File: src/rtl/fifo_pkg.sv
// Shared definitions for the synchronous FIFO family: address-width helper,
// read-mode selectors and the occupancy-to-flag decode.
package fifo_pkg;

    localparam int RD_REG  = 0;
    localparam int RD_FWFT = 1;

    typedef struct packed {
        logic full;
        logic empty;
        logic almost_full;
        logic almost_empty;
    } fifo_flags_t;

    function automatic int addr_w(input int depth);
        return $clog2(depth);
    endfunction

    // Kept purely a function of occupancy so async variants can reuse it on a synchronised count.
    function automatic fifo_flags_t decode_flags(input int cnt, input int depth,
                                                 input int af_thresh, input int ae_thresh);
        fifo_flags_t f;
        f.full         = (cnt == depth);
        f.empty        = (cnt == 0);
        f.almost_full  = (cnt >= af_thresh);
        f.almost_empty = (cnt <= ae_thresh);
        return f;
    endfunction

endpackage

File: src/rtl/fifo_mem.sv
// FIFO storage: register array with one synchronous write port and one
// asynchronous read port. Contents are intentionally not reset.
module fifo_mem #(
    parameter int DATA_W = 8,
    parameter int DEPTH  = 16,
    parameter int AW     = 4
) (
    input  logic              clk,
    input  logic              we_i,
    input  logic [AW-1:0]     waddr_i,
    input  logic [DATA_W-1:0] wdata_i,
    input  logic [AW-1:0]     raddr_i,
    output logic [DATA_W-1:0] rdata_o
);

    logic [DATA_W-1:0] mem_q [DEPTH];

    // write port
    always_ff @(posedge clk) begin
        if (we_i) begin
            mem_q[waddr_i] <= wdata_i;
        end
    end

    assign rdata_o = mem_q[raddr_i];

endmodule

File: src/rtl/sync_fifo_param.sv
// Parametrised single-clock FIFO with registered or first-word-fall-through
// read, occupancy count, almost flags and sticky overflow/underflow errors.
module sync_fifo_param
    import fifo_pkg::*;
#(
    parameter  int DATA_W    = 8,
    parameter  int DEPTH     = 16,
    parameter  int AF_THRESH = DEPTH - 2,
    parameter  int AE_THRESH = 2,
    parameter  int FWFT      = 0,
    localparam int AW        = addr_w(DEPTH)
) (
    input  logic              clk,
    input  logic              rst,
    input  logic              wr_en,
    input  logic [DATA_W-1:0] wr_data,
    input  logic              rd_en,
    output logic [DATA_W-1:0] rd_data,
    output logic              rd_valid,
    output logic              full,
    output logic              empty,
    output logic              almost_full,
    output logic              almost_empty,
    output logic [AW:0]       count,
    output logic              overflow,
    output logic              underflow,
    input  logic              err_clr
);

    localparam logic [AW:0] PTR_ONE = {{AW{1'b0}}, 1'b1};

    logic [AW:0]       wr_ptr_q, wr_ptr_d;
    logic [AW:0]       rd_ptr_q, rd_ptr_d;
    logic [AW:0]       count_q, count_d;
    logic              overflow_q, overflow_d;
    logic              underflow_q, underflow_d;
    logic              wa_s, ra_s;
    logic [DATA_W-1:0] mem_rdata_s;
    fifo_flags_t       flags_s;

    assign flags_s = decode_flags(32'(count_q), DEPTH, AF_THRESH, AE_THRESH);
    assign wa_s    = wr_en && !flags_s.full;
    assign ra_s    = rd_en && !flags_s.empty;

    // pointer, occupancy and sticky error next-state
    always_comb begin
        wr_ptr_d    = wr_ptr_q;
        rd_ptr_d    = rd_ptr_q;
        overflow_d  = overflow_q;
        underflow_d = underflow_q;
        if (wa_s) begin
            wr_ptr_d = wr_ptr_q + PTR_ONE;
        end else begin
            wr_ptr_d = wr_ptr_q;
        end
        if (ra_s) begin
            rd_ptr_d = rd_ptr_q + PTR_ONE;
        end else begin
            rd_ptr_d = rd_ptr_q;
        end
        // Wrap bits make the modular difference span 0..DEPTH exactly.
        count_d = wr_ptr_d - rd_ptr_d;
        if (wr_en && flags_s.full) begin
            overflow_d = 1'b1;
        end else if (err_clr) begin
            overflow_d = 1'b0;
        end else begin
            overflow_d = overflow_q;
        end
        if (rd_en && flags_s.empty) begin
            underflow_d = 1'b1;
        end else if (err_clr) begin
            underflow_d = 1'b0;
        end else begin
            underflow_d = underflow_q;
        end
    end

    // control state registers
    always_ff @(posedge clk or posedge rst) begin
        if (rst) begin
            wr_ptr_q    <= '0;
            rd_ptr_q    <= '0;
            count_q     <= '0;
            overflow_q  <= 1'b0;
            underflow_q <= 1'b0;
        end else begin
            wr_ptr_q    <= wr_ptr_d;
            rd_ptr_q    <= rd_ptr_d;
            count_q     <= count_d;
            overflow_q  <= overflow_d;
            underflow_q <= underflow_d;
        end
    end

    fifo_mem #(
        .DATA_W (DATA_W),
        .DEPTH  (DEPTH),
        .AW     (AW)
    ) u_mem (
        .clk     (clk),
        .we_i    (wa_s),
        .waddr_i (wr_ptr_q[AW-1:0]),
        .wdata_i (wr_data),
        .raddr_i (rd_ptr_q[AW-1:0]),
        .rdata_o (mem_rdata_s)
    );

    generate
        if (FWFT == RD_FWFT) begin : g_fwft
            assign rd_data  = mem_rdata_s;
            assign rd_valid = !flags_s.empty;
        end else begin : g_reg
            logic [DATA_W-1:0] rd_data_q, rd_data_d;
            logic              rd_valid_q, rd_valid_d;

            // registered read stage: capture head on accepted read, hold otherwise
            always_comb begin
                rd_valid_d = ra_s;
                if (ra_s) begin
                    rd_data_d = mem_rdata_s;
                end else begin
                    rd_data_d = rd_data_q;
                end
            end

            // read output registers
            always_ff @(posedge clk or posedge rst) begin
                if (rst) begin
                    rd_data_q  <= '0;
                    rd_valid_q <= 1'b0;
                end else begin
                    rd_data_q  <= rd_data_d;
                    rd_valid_q <= rd_valid_d;
                end
            end

            assign rd_data  = rd_data_q;
            assign rd_valid = rd_valid_q;
        end
    endgenerate

    assign full         = flags_s.full;
    assign empty        = flags_s.empty;
    assign almost_full  = flags_s.almost_full;
    assign almost_empty = flags_s.almost_empty;
    assign count        = count_q;
    assign overflow     = overflow_q;
    assign underflow    = underflow_q;

endmodule
File: config.mk
export PLATFORM = ihp-sg13g2
export DESIGN_NAME = sync_fifo_param
export DESIGN_NICKNAME = d
export VERILOG_FILES = /design/src/rtl/fifo_pkg.sv /design/src/rtl/fifo_mem.sv /design/src/rtl/sync_fifo_param.sv
export SDC_FILE = /design/constraint.sdc
export NUM_CORES = 1
export LEC_CHECK = 0
export ABC_AREA = 1
export BUFFER_PORTS_ARGS = -buffer_cell sg13g2_buf_4
export CAP_MARGIN = 5
export CELL_PAD_IN_SITES_DETAIL_PLACEMENT = 1
export CELL_PAD_IN_SITES_GLOBAL_PLACEMENT = 1
export CORE_MARGIN = 35
export CORE_UTILIZATION = 50
export CTS_BUF_LIST = sg13g2_buf_4 sg13g2_buf_8
export DETAILED_ROUTE_END_ITERATION = 10
export PLACE_DENSITY_LB_ADDON = 0.2
export SYNTH_ARGS = -nofsm -noshare
export SYNTH_HDL_FRONTEND = slang
export SYNTH_SLANG_ARGS = --single-unit
File: constraint.sdc
create_clock -name clk -period 1.6 [get_ports clk]
set_clock_uncertainty 0.15 [all_clocks]
set_input_delay 0.08 -clock clk [delete_from_list [all_inputs] [get_ports clk]]
set_output_delay 0.08 -clock clk [all_outputs]
set_load 0.01 [all_outputs]
File: ihp-sg13g2_excerpts/config.mk
# From ihp-sg13g2/config.mk (excerpt)
# The design's config.mk overrides what is set with ?=.
export DONT_USE_CELLS += \
sg13g2_lgcp_1 \
sg13g2_sighold \
sg13g2_slgcp_1 \
sg13g2_dfrbp_2
export IO_PLACER_V ?= Metal2
export IO_PLACER_H ?= Metal3
export CORE_MARGIN ?= 17.5
export PLACE_DENSITY ?= 0.65
export MIN_ROUTING_LAYER    ?= Metal2
export MAX_ROUTING_LAYER    ?= Metal5
File: ihp-sg13g2_excerpts/tech.lef
# From ihp-sg13g2/lef/sg13g2_tech.lef (excerpt)
LAYER Metal1
  TYPE ROUTING ;
  DIRECTION HORIZONTAL ;
  PITCH 0.42 ;
  WIDTH 0.16 ;
END Metal1
LAYER Metal2
  TYPE ROUTING ;
  DIRECTION VERTICAL ;
  PITCH 0.48 ;
  WIDTH 0.20 ;
END Metal2
LAYER Metal3
  TYPE ROUTING ;
  DIRECTION HORIZONTAL ;
  PITCH 0.42 ;
  WIDTH 0.20 ;
END Metal3
LAYER Metal4
  TYPE ROUTING ;
  DIRECTION VERTICAL ;
  PITCH 0.48 ;
  WIDTH 0.20 ;
END Metal4
LAYER Metal5
  TYPE ROUTING ;
  DIRECTION HORIZONTAL ;
  PITCH 0.42 ;
  WIDTH 0.20 ;
END Metal5
# From ihp-sg13g2/lef/sg13g2_stdcell.lef (excerpt)
SITE CoreSite
  CLASS CORE ;
  SIZE 0.48 BY 3.78 ;
END CoreSite
File: ihp-sg13g2_excerpts/setRC.tcl
# From ihp-sg13g2/setRC.tcl (excerpt)
# Resistance in kohm and capacitance in pF, per um of wire. Final timing uses extracted values instead.
set_layer_rc -layer Metal2 -resistance 2.53519E-03 -capacitance 1.69121E-04
set_layer_rc -layer Metal3 -resistance 1.54329E-03 -capacitance 1.82832E-04
set_layer_rc -layer Metal4 -resistance 6.31424E-04 -capacitance 1.66454E-04
set_layer_rc -layer Metal5 -resistance 6.84051E-04 -capacitance 8.57431E-05
set_wire_rc -signal -resistance 2.07259E-03 -capacitance 1.73072E-04
set_wire_rc -clock -resistance 2.48603E-03 -capacitance 1.44812E-04
File: ihp-sg13g2_excerpts/cells.lib
/* Excerpt of the cell library that the flow read, with its values unchanged. It holds, for a
   selection of cell families, the type with the most total area after synthesis (run 1). It also
   covers part of the worst setup path after synthesis (run 1). Some of that path's arcs have their
   delay table, with only the index points near the path's slews and loads. Further tables are
   examples, with their first few index points only. Everything else is left out. */
/* ihp-sg13g2/lib/sg13g2_stdcell_typ_1p20V_25C.lib */
library (sg13g2_stdcell_typ_1p20V_25C) {
  delay_model : table_lookup;
  capacitive_load_unit (1,pf);
  leakage_power_unit : "1pW";
  time_unit : "1ns";
  voltage_unit : "1V";
  input_threshold_pct_fall : 50;
  input_threshold_pct_rise : 50;
  nom_temperature : 25;
  nom_voltage : 1.2;
  output_threshold_pct_fall : 50;
  output_threshold_pct_rise : 50;
  slew_lower_threshold_pct_fall : 20;
  slew_lower_threshold_pct_rise : 20;
  slew_upper_threshold_pct_fall : 80;
  slew_upper_threshold_pct_rise : 80;
  operating_conditions (sg13g2_stdcell_typ_1p20V_25C) {
    process : 1;
    temperature : 25;
    voltage : 1.2;
  }
  lu_table_template (TIMING_DELAY_7x7ds1) {
    variable_1 : input_net_transition;
    variable_2 : total_output_net_capacitance;
  }
  power_lut_template (passive_POWER_7x1ds1) {
    variable_1 : input_transition_time;
  }
  cell (sg13g2_a21oi_1) {
    area : 9.072;
    cell_leakage_power : 114.477;
    pin (Y) {
      direction : "output";
      function : "!((A1*A2)+B1)";
      max_capacitance : 0.3;
    }
    pin (A1) {
      direction : "input";
      capacitance : 0.00301392;
      rise_capacitance : 0.00298592;
      fall_capacitance : 0.00304192;
    }
    pin (A2) {
      direction : "input";
      capacitance : 0.00304949;
      rise_capacitance : 0.00309582;
      fall_capacitance : 0.00300316;
    }
    pin (B1) {
      direction : "input";
      capacitance : 0.00287829;
      rise_capacitance : 0.0029488;
      fall_capacitance : 0.00280779;
    }
  }
  cell (sg13g2_dfrbpq_1) {
    area : 48.9888;
    cell_leakage_power : 510.516;
    pin (Q) {
      direction : "output";
      function : "IQ";
      max_capacitance : 0.3;
    }
    pin (CLK) {
      direction : "input";
      capacitance : 0.00276968;
      rise_capacitance : 0.00296935;
      fall_capacitance : 0.00253673;
      internal_power () {
        rise_power (passive_POWER_7x1ds1) {
          index_1 ("0.0186, 0.0966, 0.174");
          values ( \
            "0.0110468, 0.0106605, 0.0106869" \
          );
        }
      }
    }
    pin (D) {
      direction : "input";
      capacitance : 0.00141962;
      rise_capacitance : 0.00140953;
      fall_capacitance : 0.00142972;
    }
    pin (RESET_B) {
      direction : "input";
      capacitance : 0.00508666;
      rise_capacitance : 0.00509659;
      fall_capacitance : 0.00507838;
    }
    ff (IQ,IQN) {
      clear : "RESET_B'";
      clocked_on : "CLK";
      next_state : "D";
    }
  }
  cell (sg13g2_inv_2) {
    area : 7.2576;
    pin (Y) {
      direction : "output";
      function : "!(A)";
      max_capacitance : 0.6;
      timing () {
        related_pin : "A";
        timing_sense : negative_unate;
        timing_type : combinational;
        cell_fall (TIMING_DELAY_7x7ds1) {
          index_1 ("0.0186, 0.0966");
          index_2 ("0.001, 0.0468");
          values ( \
            "0.0173028, 0.0716669", \
            "0.0342181, 0.117249" \
          );
        }
      }
    }
    pin (A) {
      direction : "input";
      capacitance : 0.00567488;
      rise_capacitance : 0.0057764;
      fall_capacitance : 0.00557335;
    }
  }
  cell (sg13g2_nand2_1) {
    area : 7.2576;
    cell_leakage_power : 81.2456;
    pin (Y) {
      direction : "output";
      function : "!(A*B)";
      max_capacitance : 0.3;
      timing () {
        related_pin : "A";
        timing_sense : negative_unate;
        timing_type : combinational;
        cell_rise (TIMING_DELAY_7x7ds1) {
          index_1 ("0.0186, 0.0966, 0.174");
          index_2 ("0.001, 0.0234");
          values ( \
            "0.022718, 0.0868603", \
            "0.0437056, 0.129513", \
            "0.0541793, 0.163308" \
          );
        }
      }
    }
    pin (A) {
      direction : "input";
      capacitance : 0.00288593;
      rise_capacitance : 0.00292764;
      fall_capacitance : 0.00284422;
    }
    pin (B) {
      direction : "input";
      capacitance : 0.00297812;
      rise_capacitance : 0.00309603;
      fall_capacitance : 0.0028602;
    }
  }
  cell (sg13g2_nor2_2) {
    area : 10.8864;
    pin (Y) {
      direction : "output";
      function : "!(A+B)";
      max_capacitance : 0.3;
      timing () {
        related_pin : "A";
        timing_sense : negative_unate;
        timing_type : combinational;
        cell_rise (TIMING_DELAY_7x7ds1) {
          index_1 ("0.0186, 0.0966");
          index_2 ("0.001, 0.0234");
          values ( \
            "0.0393946, 0.106203", \
            "0.0627281, 0.136898" \
          );
        }
      }
    }
    pin (A) {
      direction : "input";
      capacitance : 0.00580332;
      rise_capacitance : 0.0057576;
      fall_capacitance : 0.00584904;
    }
    pin (B) {
      direction : "input";
      capacitance : 0.00560432;
      rise_capacitance : 0.00575112;
      fall_capacitance : 0.00545751;
    }
  }
  cell (sg13g2_o21ai_1) {
    area : 9.072;
    cell_leakage_power : 126.64;
    pin (Y) {
      direction : "output";
      function : "!((A1+A2)*B1)";
      max_capacitance : 0.3;
    }
    pin (A1) {
      direction : "input";
      capacitance : 0.00337155;
      rise_capacitance : 0.00346418;
      fall_capacitance : 0.00327892;
    }
    pin (A2) {
      direction : "input";
      capacitance : 0.0033406;
      rise_capacitance : 0.00352754;
      fall_capacitance : 0.00315366;
    }
    pin (B1) {
      direction : "input";
      capacitance : 0.00320963;
      rise_capacitance : 0.00329962;
      fall_capacitance : 0.00311964;
    }
  }
  cell (sg13g2_xnor2_1) {
    area : 14.5152;
    pin (Y) {
      direction : "output";
      function : "!(A^B)";
      max_capacitance : 0.3;
      timing () {
        related_pin : "A";
        timing_sense : non_unate;
        timing_type : combinational;
        cell_rise (TIMING_DELAY_7x7ds1) {
          index_1 ("0.0966, 0.174");
          index_2 ("0.001, 0.0234, 0.039");
          values ( \
            "0.0819378, 0.218583, 0.308879", \
            "0.0990472, 0.246367, 0.337443" \
          );
        }
      }
    }
    pin (A) {
      direction : "input";
      capacitance : 0.00562179;
      rise_capacitance : 0.00565498;
      fall_capacitance : 0.0055886;
    }
    pin (B) {
      direction : "input";
      capacitance : 0.00508831;
      rise_capacitance : 0.00510961;
      fall_capacitance : 0.00506701;
    }
  }
}
# After elaboration in Yosys (flattened, before gate mapping)
# Memory sizes are Yosys's and may differ from the RTL's. A register that Yosys moved wholly into a read port is not among the register bits.
# Cells that the tools add are included.
# word_totals
memories	1
mem_bits_rw	128
output_inout_bits	20
regBits	18
in_bits	13
word_cells	29
# mem_list
memory	depth	word_bits	read_ports	rd_ports_with_merged_regs	write_ports	line	source
u_mem.mem_q	16	8	1	1	1	fifo_mem.sv:16	logic [DATA_W-1:0] mem_q [DEPTH];
# op_classes
order_cmp	2
n_reduce_logical	9
add_sub_neg	3
muxes	7
eq_ne	1
# op_table
cell	count
adder 5 x 1 -> 5 bit (second input constant)	2
two-way mux 5 bit	2
equality test 5 bit (second input constant)	1
>= comparator 5 x 4 -> 1 bit (second input constant)	1
less-or-equal comparator 5 x 2 -> 1 bit (second input constant)	1
zero test 5 bit	1
two-way mux 1 bit	5
subtractor 5 bit	1
logical AND 1 bit	4
nonzero test 2 bit	2
zero test 1 bit	2

# Depth between registers and ports, before layout
# Gate-level depths: netlist (run 1).
# depth
ltp_word	5
depth_mapped	14
depth_no_buf	14

# By module
# Synthesis (run 1) repeated with hierarchy kept, for this count alone.
# unflattened
cells_unflattened	889
hier_area_um2	13907.4
# by_module_without_submodules
module	instances	area_each_um2	cells_each
fifo_mem	1	11773.6	782
sync_fifo_param	1	2133.7	107

# Worst setup path after synthesis (run 1)
# No wires, ideal clock.
# synth_timing
path_type	register to register
from	reg count_q[2], in the netlist count[2]
to	reg count_q[4], in the netlist count[4]
t_required_ns	1.332
arrival_ns	1.108
path_slack_ns	0.224
path_stages_with_launch	14
path_buffers	0
synth_period_minus_slack_ns	1.376
path_cell_list	dfrbpq_1 > nor2_2 > nand3_1 > nand2_2 > inv_2 > nand2_1 > xor2_1 > xnor2_1 > nand2_1 > nand2_2 > nand2_2 > nand2_2 > nand2_2 > nand2_1
# synth_between
elab_chain_len	5
word_cells_on_any_way	9
# synth_lines
element	line	source
start, declared	sync_fifo_param.sv:34	logic [AW:0] count_q, count_d;
start signal, assigned	sync_fifo_param.sv:90	count_q <= count_d;
equality test 5 bit or zero test 5 bit (tied branches)	fifo_pkg.sv:23, fifo_pkg.sv:24	
zero test 1 bit (on tied branches)	sync_fifo_param.sv:42, sync_fifo_param.sv:43	
logical AND 1 bit (on tied branches)	sync_fifo_param.sv:42, sync_fifo_param.sv:43	
two-way mux 5 bit (on tied branches)	sync_fifo_param.sv:51, sync_fifo_param.sv:56	
subtractor 5 bit *	sync_fifo_param.sv:62	count_d = wr_ptr_d - rd_ptr_d;
net count_d[4]	sync_fifo_param.sv:34	
# Mark *: on every way through the listed nets, which the timed path passes. The rest lies on a longest branch.
# A chain may end at the register's enable or synchronous reset.

# Worst setup path in the final report (run 1)
# layout_timing
from	reg count_q[3], in the netlist count[3]
to	reg count_q[4], in the netlist count[4]
# Same word-level chain as after synthesis.

# Use of the excerpt's cells after synthesis (run 1)
# synth_cell_usage
cell_type	count	total_area_um2
dfrbpq_1	154	7544.3
o21ai_1	165	1496.9
nand2_1	169	1226.5
a21oi_1	38	344.7
xnor2_1	9	130.6
nor2_2	4	43.5
inv_2	1	7.3
other types (14)	293	2429.5
all cells	833	13223.3

# Worst setup path after synthesis (run 1), arc by arc
# No wires, ideal clock.
# synth_launch
path_type	register to register
launch_clk_at_ns	0.0000
# synth_arcs
cell_type	pins	edges	input_transition_ns	fanout	load_pF	arc_delay_ns	out_arrival_ns
dfrbpq_1	CLK -> Q	rise -> fall	0.0000	3	0.0187	0.1886	0.1886
nor2_2	A -> Y	fall -> rise	0.0652	3	0.0092	0.0793	0.2679
nand3_1	B -> Y	rise -> fall	0.0629	3	0.0112	0.1316	0.3995
nand2_2	A -> Y	fall -> rise	0.1179	4	0.0224	0.0868	0.4862
inv_2	A -> Y	rise -> fall	0.0715	3	0.0112	0.0452	0.5314
nand2_1	A -> Y	fall -> rise	0.0321	1	0.0052	0.0391	0.5706
xor2_1	B -> X	rise -> rise	0.0383	2	0.0086	0.1264	0.6970
xnor2_1	A -> Y	rise -> rise	0.1029	2	0.0089	0.1319	0.8289
nand2_1	B -> Y	rise -> fall	0.1097	1	0.0055	0.0839	0.9128
nand2_2	A -> Y	fall -> rise	0.0604	2	0.0109	0.0475	0.9602
nand2_2	A -> Y	rise -> fall	0.0405	2	0.0083	0.0507	1.0110
nand2_2	A -> Y	fall -> rise	0.0491	1	0.0057	0.0354	1.0464
nand2_2	A -> Y	rise -> fall	0.0336	1	0.0028	0.0360	1.0824
nand2_1	A -> Y	fall -> rise	0.0244	1	0.0014	0.0255	1.1079
# synth_path_end
arrival_ns	1.1079
t_required_ns	1.3322
path_slack_ns	0.2243

==> results of run 1 <==
==> logic make-up after synthesis <==
family                 count (synthesis)  synth area share
XOR/XNOR                              12            0.0132
buffers and inverters                113            0.0552
other                                  1          0.000549
AND/OR/NAND/NOR                      342             0.214
AO/OA/AOI/OAI                        211             0.147
flip-flops                           154             0.571
==> through the flow <==
| step | cells | hold WS [ns] | cell area (um2) | util |
|---|---|---|---|---|
| after CTS | 1105 | 0.0648 | 16400 | 0.637 |
| after floorplan | 960 | 0.0110 | 14100 | - |
| final | 1124 | 0.112 | 16600 | 0.644 |
| after detailed placement | 1037 | 0.103 | 15000 | 0.583 |
| after global routing | 1124 | 0.106 | 16600 | 0.644 |
| after global placement | 1037 | 0.0936 | 15000 | 0.583 |
==> per-layer routing <==
| layer | share of wire | track usage | vias to the layer above |
|---|---|---|---|
| Metal3 | 0.41 | 0.113 | 148 |
| Metal4 | 0.028 | 0 | 0 |
| Metal5 | 0 | 0 | - |
| Metal1 | - | - | 3312 |
| Metal2 | 0.56 | 0.192 | 3221 |
==> layout make-up <==
| class | instances | area [um2] |
|---|---|---|
| fillers | 1724 | 9160 |
| flip-flops and latches | 154 | 7550 |
| multi-input cells | 565 | 4980 |
| repair buffers | 162 | 1620 |
| clock buffers | 49 | 1160 |
| tie cells | 128 | 929 |
| inverters | 60 | 330 |
| clock inverters | 6 | 32.7 |
==> state kept, by name (all words and copies together) (netlist names) <==
name         flops
count            5
overflow         1
rd_data          8
rd_ptr_q         5
rd_valid         1
u_mem.mem_q    128
underflow        1
wr_ptr_q         5
==> worst max-delay path, delay by kind of cell, from the launching register on <==
| kind | cells | cell delay (ns) |
|---|---|---|
| AND/OR/NAND/NOR | 10 | 0.74 |
| XOR/XNOR | 2 | 0.31 |
| buffers and inverters | 1 | 0.06 |
| flip-flops | 1 | 0.19 |
==> report_power, final <==
part	internal, W	switching [W]
combinational	0.00197	0.00279
sequential	0.00775	0.000725
clock	0.00225	0.00122
==> worst paths after layout <==
check / to / slack [ns] / cells past startpoint
setup / recovery: count[4] / 0.02 / 13
hold / removal: count[3] / 0.11 / 3
setup reg to reg: count[4] / 0.02 / 13
hold reg to reg: u_mem.mem_q[1][4] / 0.14 / 2
max in group asynchronous: rd_ptr_q[0] / 1.07 / 3
min in group clk: u_mem.mem_q[1][4] / 0.14 / 2
==> timing repair <==
| action | CTS | global route |
|---|---|---|
| gates resized for setup | 0 | 18 |
| hold buffers | 12 | 0 |
| setup buffers | 1 | 19 |
| setup endpoints to repair | 1 | 50 |
| endpoints found under the hold margin | 38 | 0 |
| pin swaps | 2 | 13 |
==> cells in the final DEF, fill, tap and decap left out, drive strengths merged <==
| cell | count |
|---|---|
| nor3 | 2 |
| a21o | 7 |
| tiehi | 128 |
| o21ai | 165 |
| nand3 | 85 |
| nand4 | 1 |
| dlygate4sd3 | 12 |
| xnor2 | 9 |
| inv | 66 |
| nor2 | 10 |
| a221oi | 1 |
| nor2b | 3 |
| xor2 | 3 |
| buf | 199 |
| nand2b | 64 |
| nand2 | 177 |
| a21oi | 38 |
| dfrbpq | 154 |
==> impl_metrics.csv, run 1 <==
group,metric,value,unit
floorplanning,ios,33,
floorplanning,dieArea,54100,um2
floorplanning,rows,42,
timing,relSlewSlack,0.899,
drt,via_count,6681,
clock_network,cts_root_buf,"buf_8",
timing,report.final.hold_viol_count,0,
drt,viasPerCell,5.94,
grt,grt_max_degree,17,
drt,firstDrtPassIters,5,
yosys,netlist.area_leader.share,0.571,
floorplanning,core_area,25800,um2
yosys,ys_top_cells_by_area,"dfrbpq_1, o21ai_1, nand2_1",
clock_network,numCtsBuffers,49,
yosys,yosysSeqAreaShare,0.571,
setup_path,slowest_stage,"dfrbpq_2",
placed_design,io_buffers,32,
setup_path,critPathLaunch,"count[3]",
floorplanning,die_w,233,um
clock_network,h-tree-depth,5,
timing,clock.fmax,633,MHz
yosys,synthCells,833,
layout,syn_to_final_growth,25.5,%
setup_path,worst_r2r_startpoint,"count[3]",
yosys,dominantRegCellSynth,"dfrbpq_1",
power_and_ir_drop,vdd_drop_max,17.9,mV
drt,drt-metal2-wl,17500,um
power_and_ir_drop,total_power,0.0167,W
clock_network,clk_path_buf_depth,3,
timing,min_period,1.58,ns
drt,wl_per_cell,28.0,um
drt,first_iter_violations,346,
timing,setup_violations,0,
setup_path,worstSetupPathType,"reg2reg",
drt,dr_wl_metal4,873,um
setup_path,worstSetupEndpointType,"flip-flop",
setup_path,crit_top_cell,"nand2_2",
placed_design,gp_congestion,0.491,
clock_network,cts_sinks,154,
layout,antenna_cells,0,
placed_design,pre_cts_ws,-0.0604,ns
layout,final_nets,1133,
drt,wl,31500,um
yosys,synth_seq_cells,154,
yosys,yosys.area.top_type,"dfrbpq_1",
setup_path,path_cells,"nor2_2, nand3_1, nand2_2, inv_2, nand2_1, xor2_1, xnor2_1, nand2_1, nand2_2, nand2_2, nand2_2, nand2_2, nand2_1",
run_status,violations,"max-fanout violations",
drt,remaining_drc_errors,0,
yosys,yosys_warnings,1,
timing,fanout_violations,1,
floorplanning,start_util,0.513,
placed_design,hpwl,22800,um
timing,fin_tns_setup,0,ns
yosys,synth.distinct_cells,21,
power_and_ir_drop,power_density,1010,nW/um2
yosys,syn_area,13200,um2
grt,track_usage,0.0743,
grt,grt_pass1_vias,6928,
yosys,syn_area_per_cell,15.9,um2
drt,metal3WireLength,13000,um
timing,min_period_over_period,0.987,
yosys,synth_most_common_cell,"nand2_1",
setup_path,cpPeakStageDelay,0.19,ns
yosys,ys_top_cells_by_count,"nand2_1, o21ai_1, dfrbpq_1",
setup_path,path_max_fanout,3,
setup_path,worstPathRequired,1.63,ns
timing,slew_violations,0,
run_status,status,"finished, violations left",
run,cap_violations,0,
clock_network,cts_tree,"done",
worst_hold_path,hp-class,"in2async",
setup_path,cp.arrival,1.61,ns
clock_network,path_clk_slew,0.03,ns
grt,antenna_found_initial,0,
setup_path,worstSetupStartpointType,"flip-flop",
floorplanning,chipHeight,233,um
drt,ant_nets,0,
clock_network,clkLatencyLatePin,0.31,ns
power_and_ir_drop,leakagePower,550,nW
timing,final.setup.worst_slack,0.0207,ns
grt,grt-ovfl-total,0,
floorplanning,taps,0,
layout,drive_gt1_frac,0.119,
grt,grt_pass1_wl,47700,um
timing,worst_slew_pin_slew,0.254,ns
(Power assumes the default switching activity.)
==> inputs of run 2 (changes only) <==
--- a/config.mk
+++ b/config.mk
@@ -8,3 +8,3 @@
 export ABC_AREA = 1
-export BUFFER_PORTS_ARGS = -buffer_cell sg13g2_buf_4
+export BUFFER_PORTS_ARGS = -buffer_cell sg13g2_buf_2
 export CAP_MARGIN = 5
==> constraint.sdc (replaced) <==
create_clock -name clk -period 1.6 [get_ports clk]
set_clock_uncertainty 0.15 [all_clocks]
set_input_delay 0 -clock clk [delete_from_list [all_inputs] [get_ports clk]]
set_output_delay 0 -clock clk [all_outputs]
set_load 0.1 [all_outputs]
==> impl_metrics.csv, run 2 (same netlist as run 1, synthesis figures left out) <==
group,metric,value,unit
timing,fin_tns_setup,0,ns
drt,via_count,6491,
clock_network,clk_path_buf_depth,3,
run_status,violations,"max-fanout violations",
setup_path,cp.arrival,1.57,ns
floorplanning,start_util,0.513,
setup_path,worstPathRequired,1.64,ns
setup_path,worstSetupStartpointType,"flip-flop",
drt,ant_nets,0,
drt,drt-metal2-wl,16700,um
layout,regMostFlops,"u_mem.mem_q",
drt,remaining_drc_errors,0,
power_and_ir_drop,vdd_drop_max,21.6,mV
floorplanning,ios,33,
timing,setup_violations,0,
drt,first_iter_violations,337,
clock_network,h-tree-depth,5,
setup_path,worstSetupPathType,"reg2reg",
drt,wl,30800,um
layout,final_nets,1122,
power_and_ir_drop,leakagePower,556,nW
floorplanning,rows,42,
timing,clock.fmax,653,MHz
floorplanning,taps,0,
grt,grt-ovfl-total,0,
power_and_ir_drop,power_density,1050,nW/um2
clock_network,numCtsBuffers,49,
timing,report.final.hold_viol_count,0,
grt,track_usage,0.0753,
floorplanning,chipHeight,233,um
drt,dr_wl_metal4,1060,um
run_status,status,"finished, violations left",
worst_hold_path,hp-class,"in2reg",
timing,worst_slew_pin_slew,0.327,ns
setup_path,path_max_fanout,4,
timing,min_period_over_period,0.957,
floorplanning,core_area,25800,um2
layout,antenna_cells,0,
timing,slew_violations,0,
clock_network,cts_tree,"done",
placed_design,place_area,15000,um2
timing,min_period,1.53,ns
layout,mostFrequentLayoutCell,"o21ai_1",
grt,grt_pass1_wl,48000,um
drt,metal3WireLength,13100,um
layout,drive_gt1_frac,0.125,
timing,grt_setup_unrepaired,"yes",
placed_design,hpwl,23500,um
grt,grt_pass1_vias,6887,
layout,syn_to_final_growth,24.1,%
placed_design,gp_congestion,0.495,
drt,viasPerCell,5.83,
layout,final_cell_mix,"o21ai_1, nand2_1, dfrbpq_1, tiehi, nand3_1",
clock_network,cts_sinks,154,
floorplanning,die_w,233,um
layout,stdcell_area,16400,um2
placed_design,io_buffers,32,
clock_network,cts_root_buf,"buf_8",
grt,antenna_found_initial,0,
timing,relSlewSlack,0.870,
clock_network,path_clk_slew,0.03,ns
grt,grt_max_degree,17,
drt,firstDrtPassIters,5,
setup_path,worstSetupEndpointType,"flip-flop",
clock_network,clkLatencyLatePin,0.31,ns
layout,largest_reg_flops,128,
timing,fanout_violations,1,
drt,wl_per_cell,27.7,um
floorplanning,dieArea,54100,um2
run,cap_violations,0,
run 2: cell count changes in the layout (fill, tap and decap cells not counted), sizes merged:
cell  previous run  this run
buf            199       188
run 2: metrics by stage:
stage | hold slack (ns) | std cells | total power (W) | setup slack [ns] | utilization
floorplan | -0.0689 | 960 | 0.0118 | 0.0860 | -
global placement | 0.00713 | 1040 | 0.0133 | 0.119 | 0.580
detailed placement | 0.0117 | 1041 | 0.0136 | -0.00929 | 0.581
CTS | 0.0116 | 1108 | 0.0172 | 0.00789 | 0.634
global route | 0.0346 | 1113 | 0.0181 | -0.106 | 0.637
finish | 0.0256 | 1113 | 0.0172 | 0.0692 | 0.637
run 2: final cells by class:
| cell class | count | area, um2 |
|---|---|---|
| clock buffer | 49 | 1160 |
| clock inverter | 6 | 32.7 |
| fill | 1743 | 9350 |
| inverter | 60 | 330 |
| multi-input combinational | 565 | 4970 |
| sequential | 154 | 7560 |
| tie | 128 | 929 |
| timing repair buffer | 151 | 1440 |
run 2: worst paths after layout:
| kind | startpoint | end | slack, ns | depth (start not counted) |
|---|---|---|---|---|
| min reg2reg | u_mem.mem_q[3][4] | u_mem.mem_q[3][4] | 0.14 | 2 |
| max reg2reg | count[1] | count[4] | 0.07 | 12 |
| min | wr_data[5] | u_mem.mem_q[3][5] | 0.03 | 4 |
| min in group asynchronous | rst | count[1] | 0.22 | 3 |
| max | count[1] | count[4] | 0.07 | 12 |
| max in group asynchronous | rst | rd_data[2] | 0.73 | 4 |
run 2: repair_timing:
item                       in CTS  in global routing
pin swaps                       0                  4
hold buffers                   12                  0
setup buffers                   0                  5
hold endpoints to repair       69                  0
setup endpoints to repair       2                 46
resized for setup               1                 10
run 2: worst max-delay path, stage by stage (launching register included):
cell and delay (ns):
dfrbpq_2 0.20, nor2_2 0.05, nand3_1 0.06, nand3_1 0.14, nor2_1 0.12, nand2_1 0.12
nand2_1 0.07, nand2_1 0.13, xnor2_1 0.17, nand2_2 0.09, nand2_2 0.04, nand2_2 0.05
nand2_1 0.03
run 2: per-layer routing:
layer / GRT usage / share of wire
Metal4: 0.00423 / 0.034
Metal5: 0 / 0
Metal2: 0.189 / 0.54
Metal3: 0.115 / 0.43
run 2: where the power goes:
| part | switching (W) | internal, W |
|---|---|---|
| clock | 0.00119 | 0.00225 |
| sequential | 0.000713 | 0.00775 |
| combinational | 0.00339 | 0.00190 |
==> inputs of run 3 (changes only) <==
Settings changed: CAP_MARGIN 5 to not set, CORE_MARGIN 35 to 25, SETUP_SLACK_MARGIN set to 0.4.
==> impl_metrics.csv, run 3 (same netlist as run 1, synthesis figures left out) <==
group,metric,value,unit
power_and_ir_drop,combPwrFrac,0.398,
drt,remaining_drc_errors,0,
clock_network,cts_root_buf,"buf_8",
timing,min_period_over_period,1.06,
clock_network,h-tree-depth,5,
timing,fanout_violations,1,
worst_hold_path,worstHoldStart,"rd_en",
timing,clock.fmax,588,MHz
setup_path,worstSetupStartpointType,"flip-flop",
placed_design,io_buffers,32,
clock_network,cts_sinks,154,
setup_path,r2r_slack,-0.10,ns
power_and_ir_drop,vdd_drop_max,12.0,mV
power_and_ir_drop,p_int,0.0134,W
layout,num-fill-cells,1531,
setup_path,r2r_cells,11,
power_and_ir_drop,leakagePower,426,nW
drt,firstDrtPassIters,5,
grt,track_usage,0.123,
placed_design,gp_congestion,0.522,
timing,relSlewSlack,0.860,
layout,fin_util,0.745,
layout,mostFrequentLayoutCell,"o21ai_1",
drt,via_count,8515,
setup_path,worstPathRequired,1.58,ns
setup_path,worst_r2r_startpoint,"count[0]",
timing,final.setup.worst_slack,-0.101,ns
floorplanning,die_w,213,um
floorplanning,taps,0,
grt,grt_max_degree,17,
power_and_ir_drop,power.share.clock,0.179,
worst_hold_path,min_to,"rd_ptr_q[4]",
drt,ant_nets,0,
floorplanning,chipHeight,213,um
setup_path,path_cells,"nor2_2, nand3_1, nand2_2, inv_2, nand2_2, buf_1, buf_1, nor2_2, nand2_2, buf_8, o21ai_1",
clock_network,numCtsBuffers,49,
timing,whs,-0.0316,ns
setup_path,r2r_end,"u_mem.mem_q[6][4]",
timing,min_period,1.70,ns
floorplanning,start_util,0.515,
timing,slew_violations,0,
power_and_ir_drop,seqPwrFrac,0.423,
setup_path,crit_top_cell,"nand2_2",
drt,viasPerCell,7.10,
grt,antenna_found_initial,0,
drt,first_iter_violations,814,
timing,grt_setup_unrepaired,"yes",
power_and_ir_drop,switching_share,0.351,
power_and_ir_drop,power_density,1080,nW/um2
setup_path,worstSetupEndpointType,"flip-flop",
setup_path,slowest_stage,"dfrbpq_2",
drt,wl_per_cell,41.8,um
run,cap_violations,0,
run_status,violations,"negative hold slack, max-fanout violations, negative setup slack",
layout,final_nets,1208,
layout,stdcell_area,19100,um2
timing,worst_slew_pin_slew,0.351,ns
setup_path,cp.arrival,1.68,ns
run_status,status,"finished, violations left",
setup_path,critPathTopFamily,"simple AND/OR/NAND/NOR gates",
setup_path,worstSetupPathType,"reg2reg",
floorplanning,rows,42,
layout,syn_to_final_growth,44.7,%
timing,setup_violations,18,
placed_design,hpwl,22400,um
floorplanning,dieArea,45200,um2
setup_path,path_max_fanout,6,
setup_path,critPathBufInv,4,
drt,wl,50200,um
grt,grt_pass1_vias,7754,
worst_hold_path,hp-class,"in2reg",
clock_network,clkLatencyLatePin,0.32,ns
setup_path,cpPeakStageDelay,0.20,ns
layout,final_cell_mix,"o21ai_1, dfrbpq_1, tiehi, buf_8, nand2_1",
timing,report.final.hold_viol_count,2,
clock_network,path_clk_slew,0.03,ns
clock_network,clk_path_buf_depth,3,
layout,antenna_cells,0,
placed_design,place_area,14900,um2
layout,regMostFlops,"u_mem.mem_q",
floorplanning,core_area,25700,um2
grt,grt-ovfl-total,0,
grt,grt_pass1_wl,62100,um
layout,drive_gt1_frac,0.264,
clock_network,cts_tree,"done",
power_and_ir_drop,p_switching,0.00724,W
floorplanning,ios,33,
layout,largest_reg_flops,128,
worst_hold_path,min_path_cells,5,
## run 3: cell count changes in the layout (fill, tap and decap cells not counted), sizes merged
cell  change
buf      +86
## run 3: area by class of cell
cell class / instances / area (um2) / area share
clock buffer: 49 / 1160 / 0.0604
clock inverter: 6 / 32.7 / 0.00171
inverter: 60 / 377 / 0.0197
multi-input combinational: 565 / 5290 / 0.277
sequential: 154 / 7560 / 0.395
tie: 128 / 929 / 0.0485
timing repair buffer: 237 / 3790 / 0.198
## run 3: metal layers
metal | part of all wire | routed length [um] | global-route usage | vias up
Metal5 | 0.0021 | 106 | 0 | -
Metal4 | 0.13 | 6610 | 0.0161 | 10
Metal3 | 0.38 | 18900 | 0.165 | 714
Metal2 | 0.49 | 24600 | 0.331 | 4306
Metal1 | - | - | - | 3485
## run 3: worst register-to-register path, stage delays in order, from the launching register on
cell	delay [ns]
dfrbpq_2	0.20
nor2_2	0.04
nand3_1	0.08
nand2_2	0.12
inv_2	0.08
nand2_2	0.09
buf_1	0.10
buf_1	0.08
nor2_2	0.12
nand2_2	0.14
buf_8	0.13
o21ai_1	0.20
## run 3: repair_timing
item	4_1_cts	5_1_grt
setup buffers	51	42
setup endpoints to repair	146	153
pin swaps	51	43
hold buffers	11	1
hold endpoints to repair	48	9
cloned	0	0
gates resized for setup	208	102
## run 3: worst max path at each step
stage,from,endpoint,slack [ns],cells after the start
floorplan,count[1],count[4],0.09,11
global placement,count[2],count[4],0.15,13
detailed placement,count[2],count[4],0.07,13
CTS,count[2],count[4],0.11,12
global route,count[3],count[4],-0.19,13
finish,count[0],u_mem.mem_q[6][4],-0.10,11
## run 3: power by group through the flow
stage               clock (W)  combinational, W  sequential, W
finish                0.00369           0.00822        0.00873
global placement            0           0.00487        0.00838
floorplan                   0           0.00320        0.00874
global route          0.00384           0.00862        0.00882
CTS                   0.00346           0.00644        0.00846
detailed placement          0           0.00507        0.00845
## run 3: through the flow
stage / setup WS (ns) / instances / setup TNS, ns / power (W)
2_1_floorplan: 0.0918 / 960 / 0 / 0.0119
3_3_place_gp: 0.150 / 1039 / 0 / 0.0132
3_5_place_dp: 0.0713 / 1039 / 0 / 0.0135
4_1_cts: 0.108 / 1156 / 0 / 0.0184
5_1_grt: -0.194 / 1199 / -6.07 / 0.0213
6_report: -0.101 / 1199 / -0.694 / 0.0206
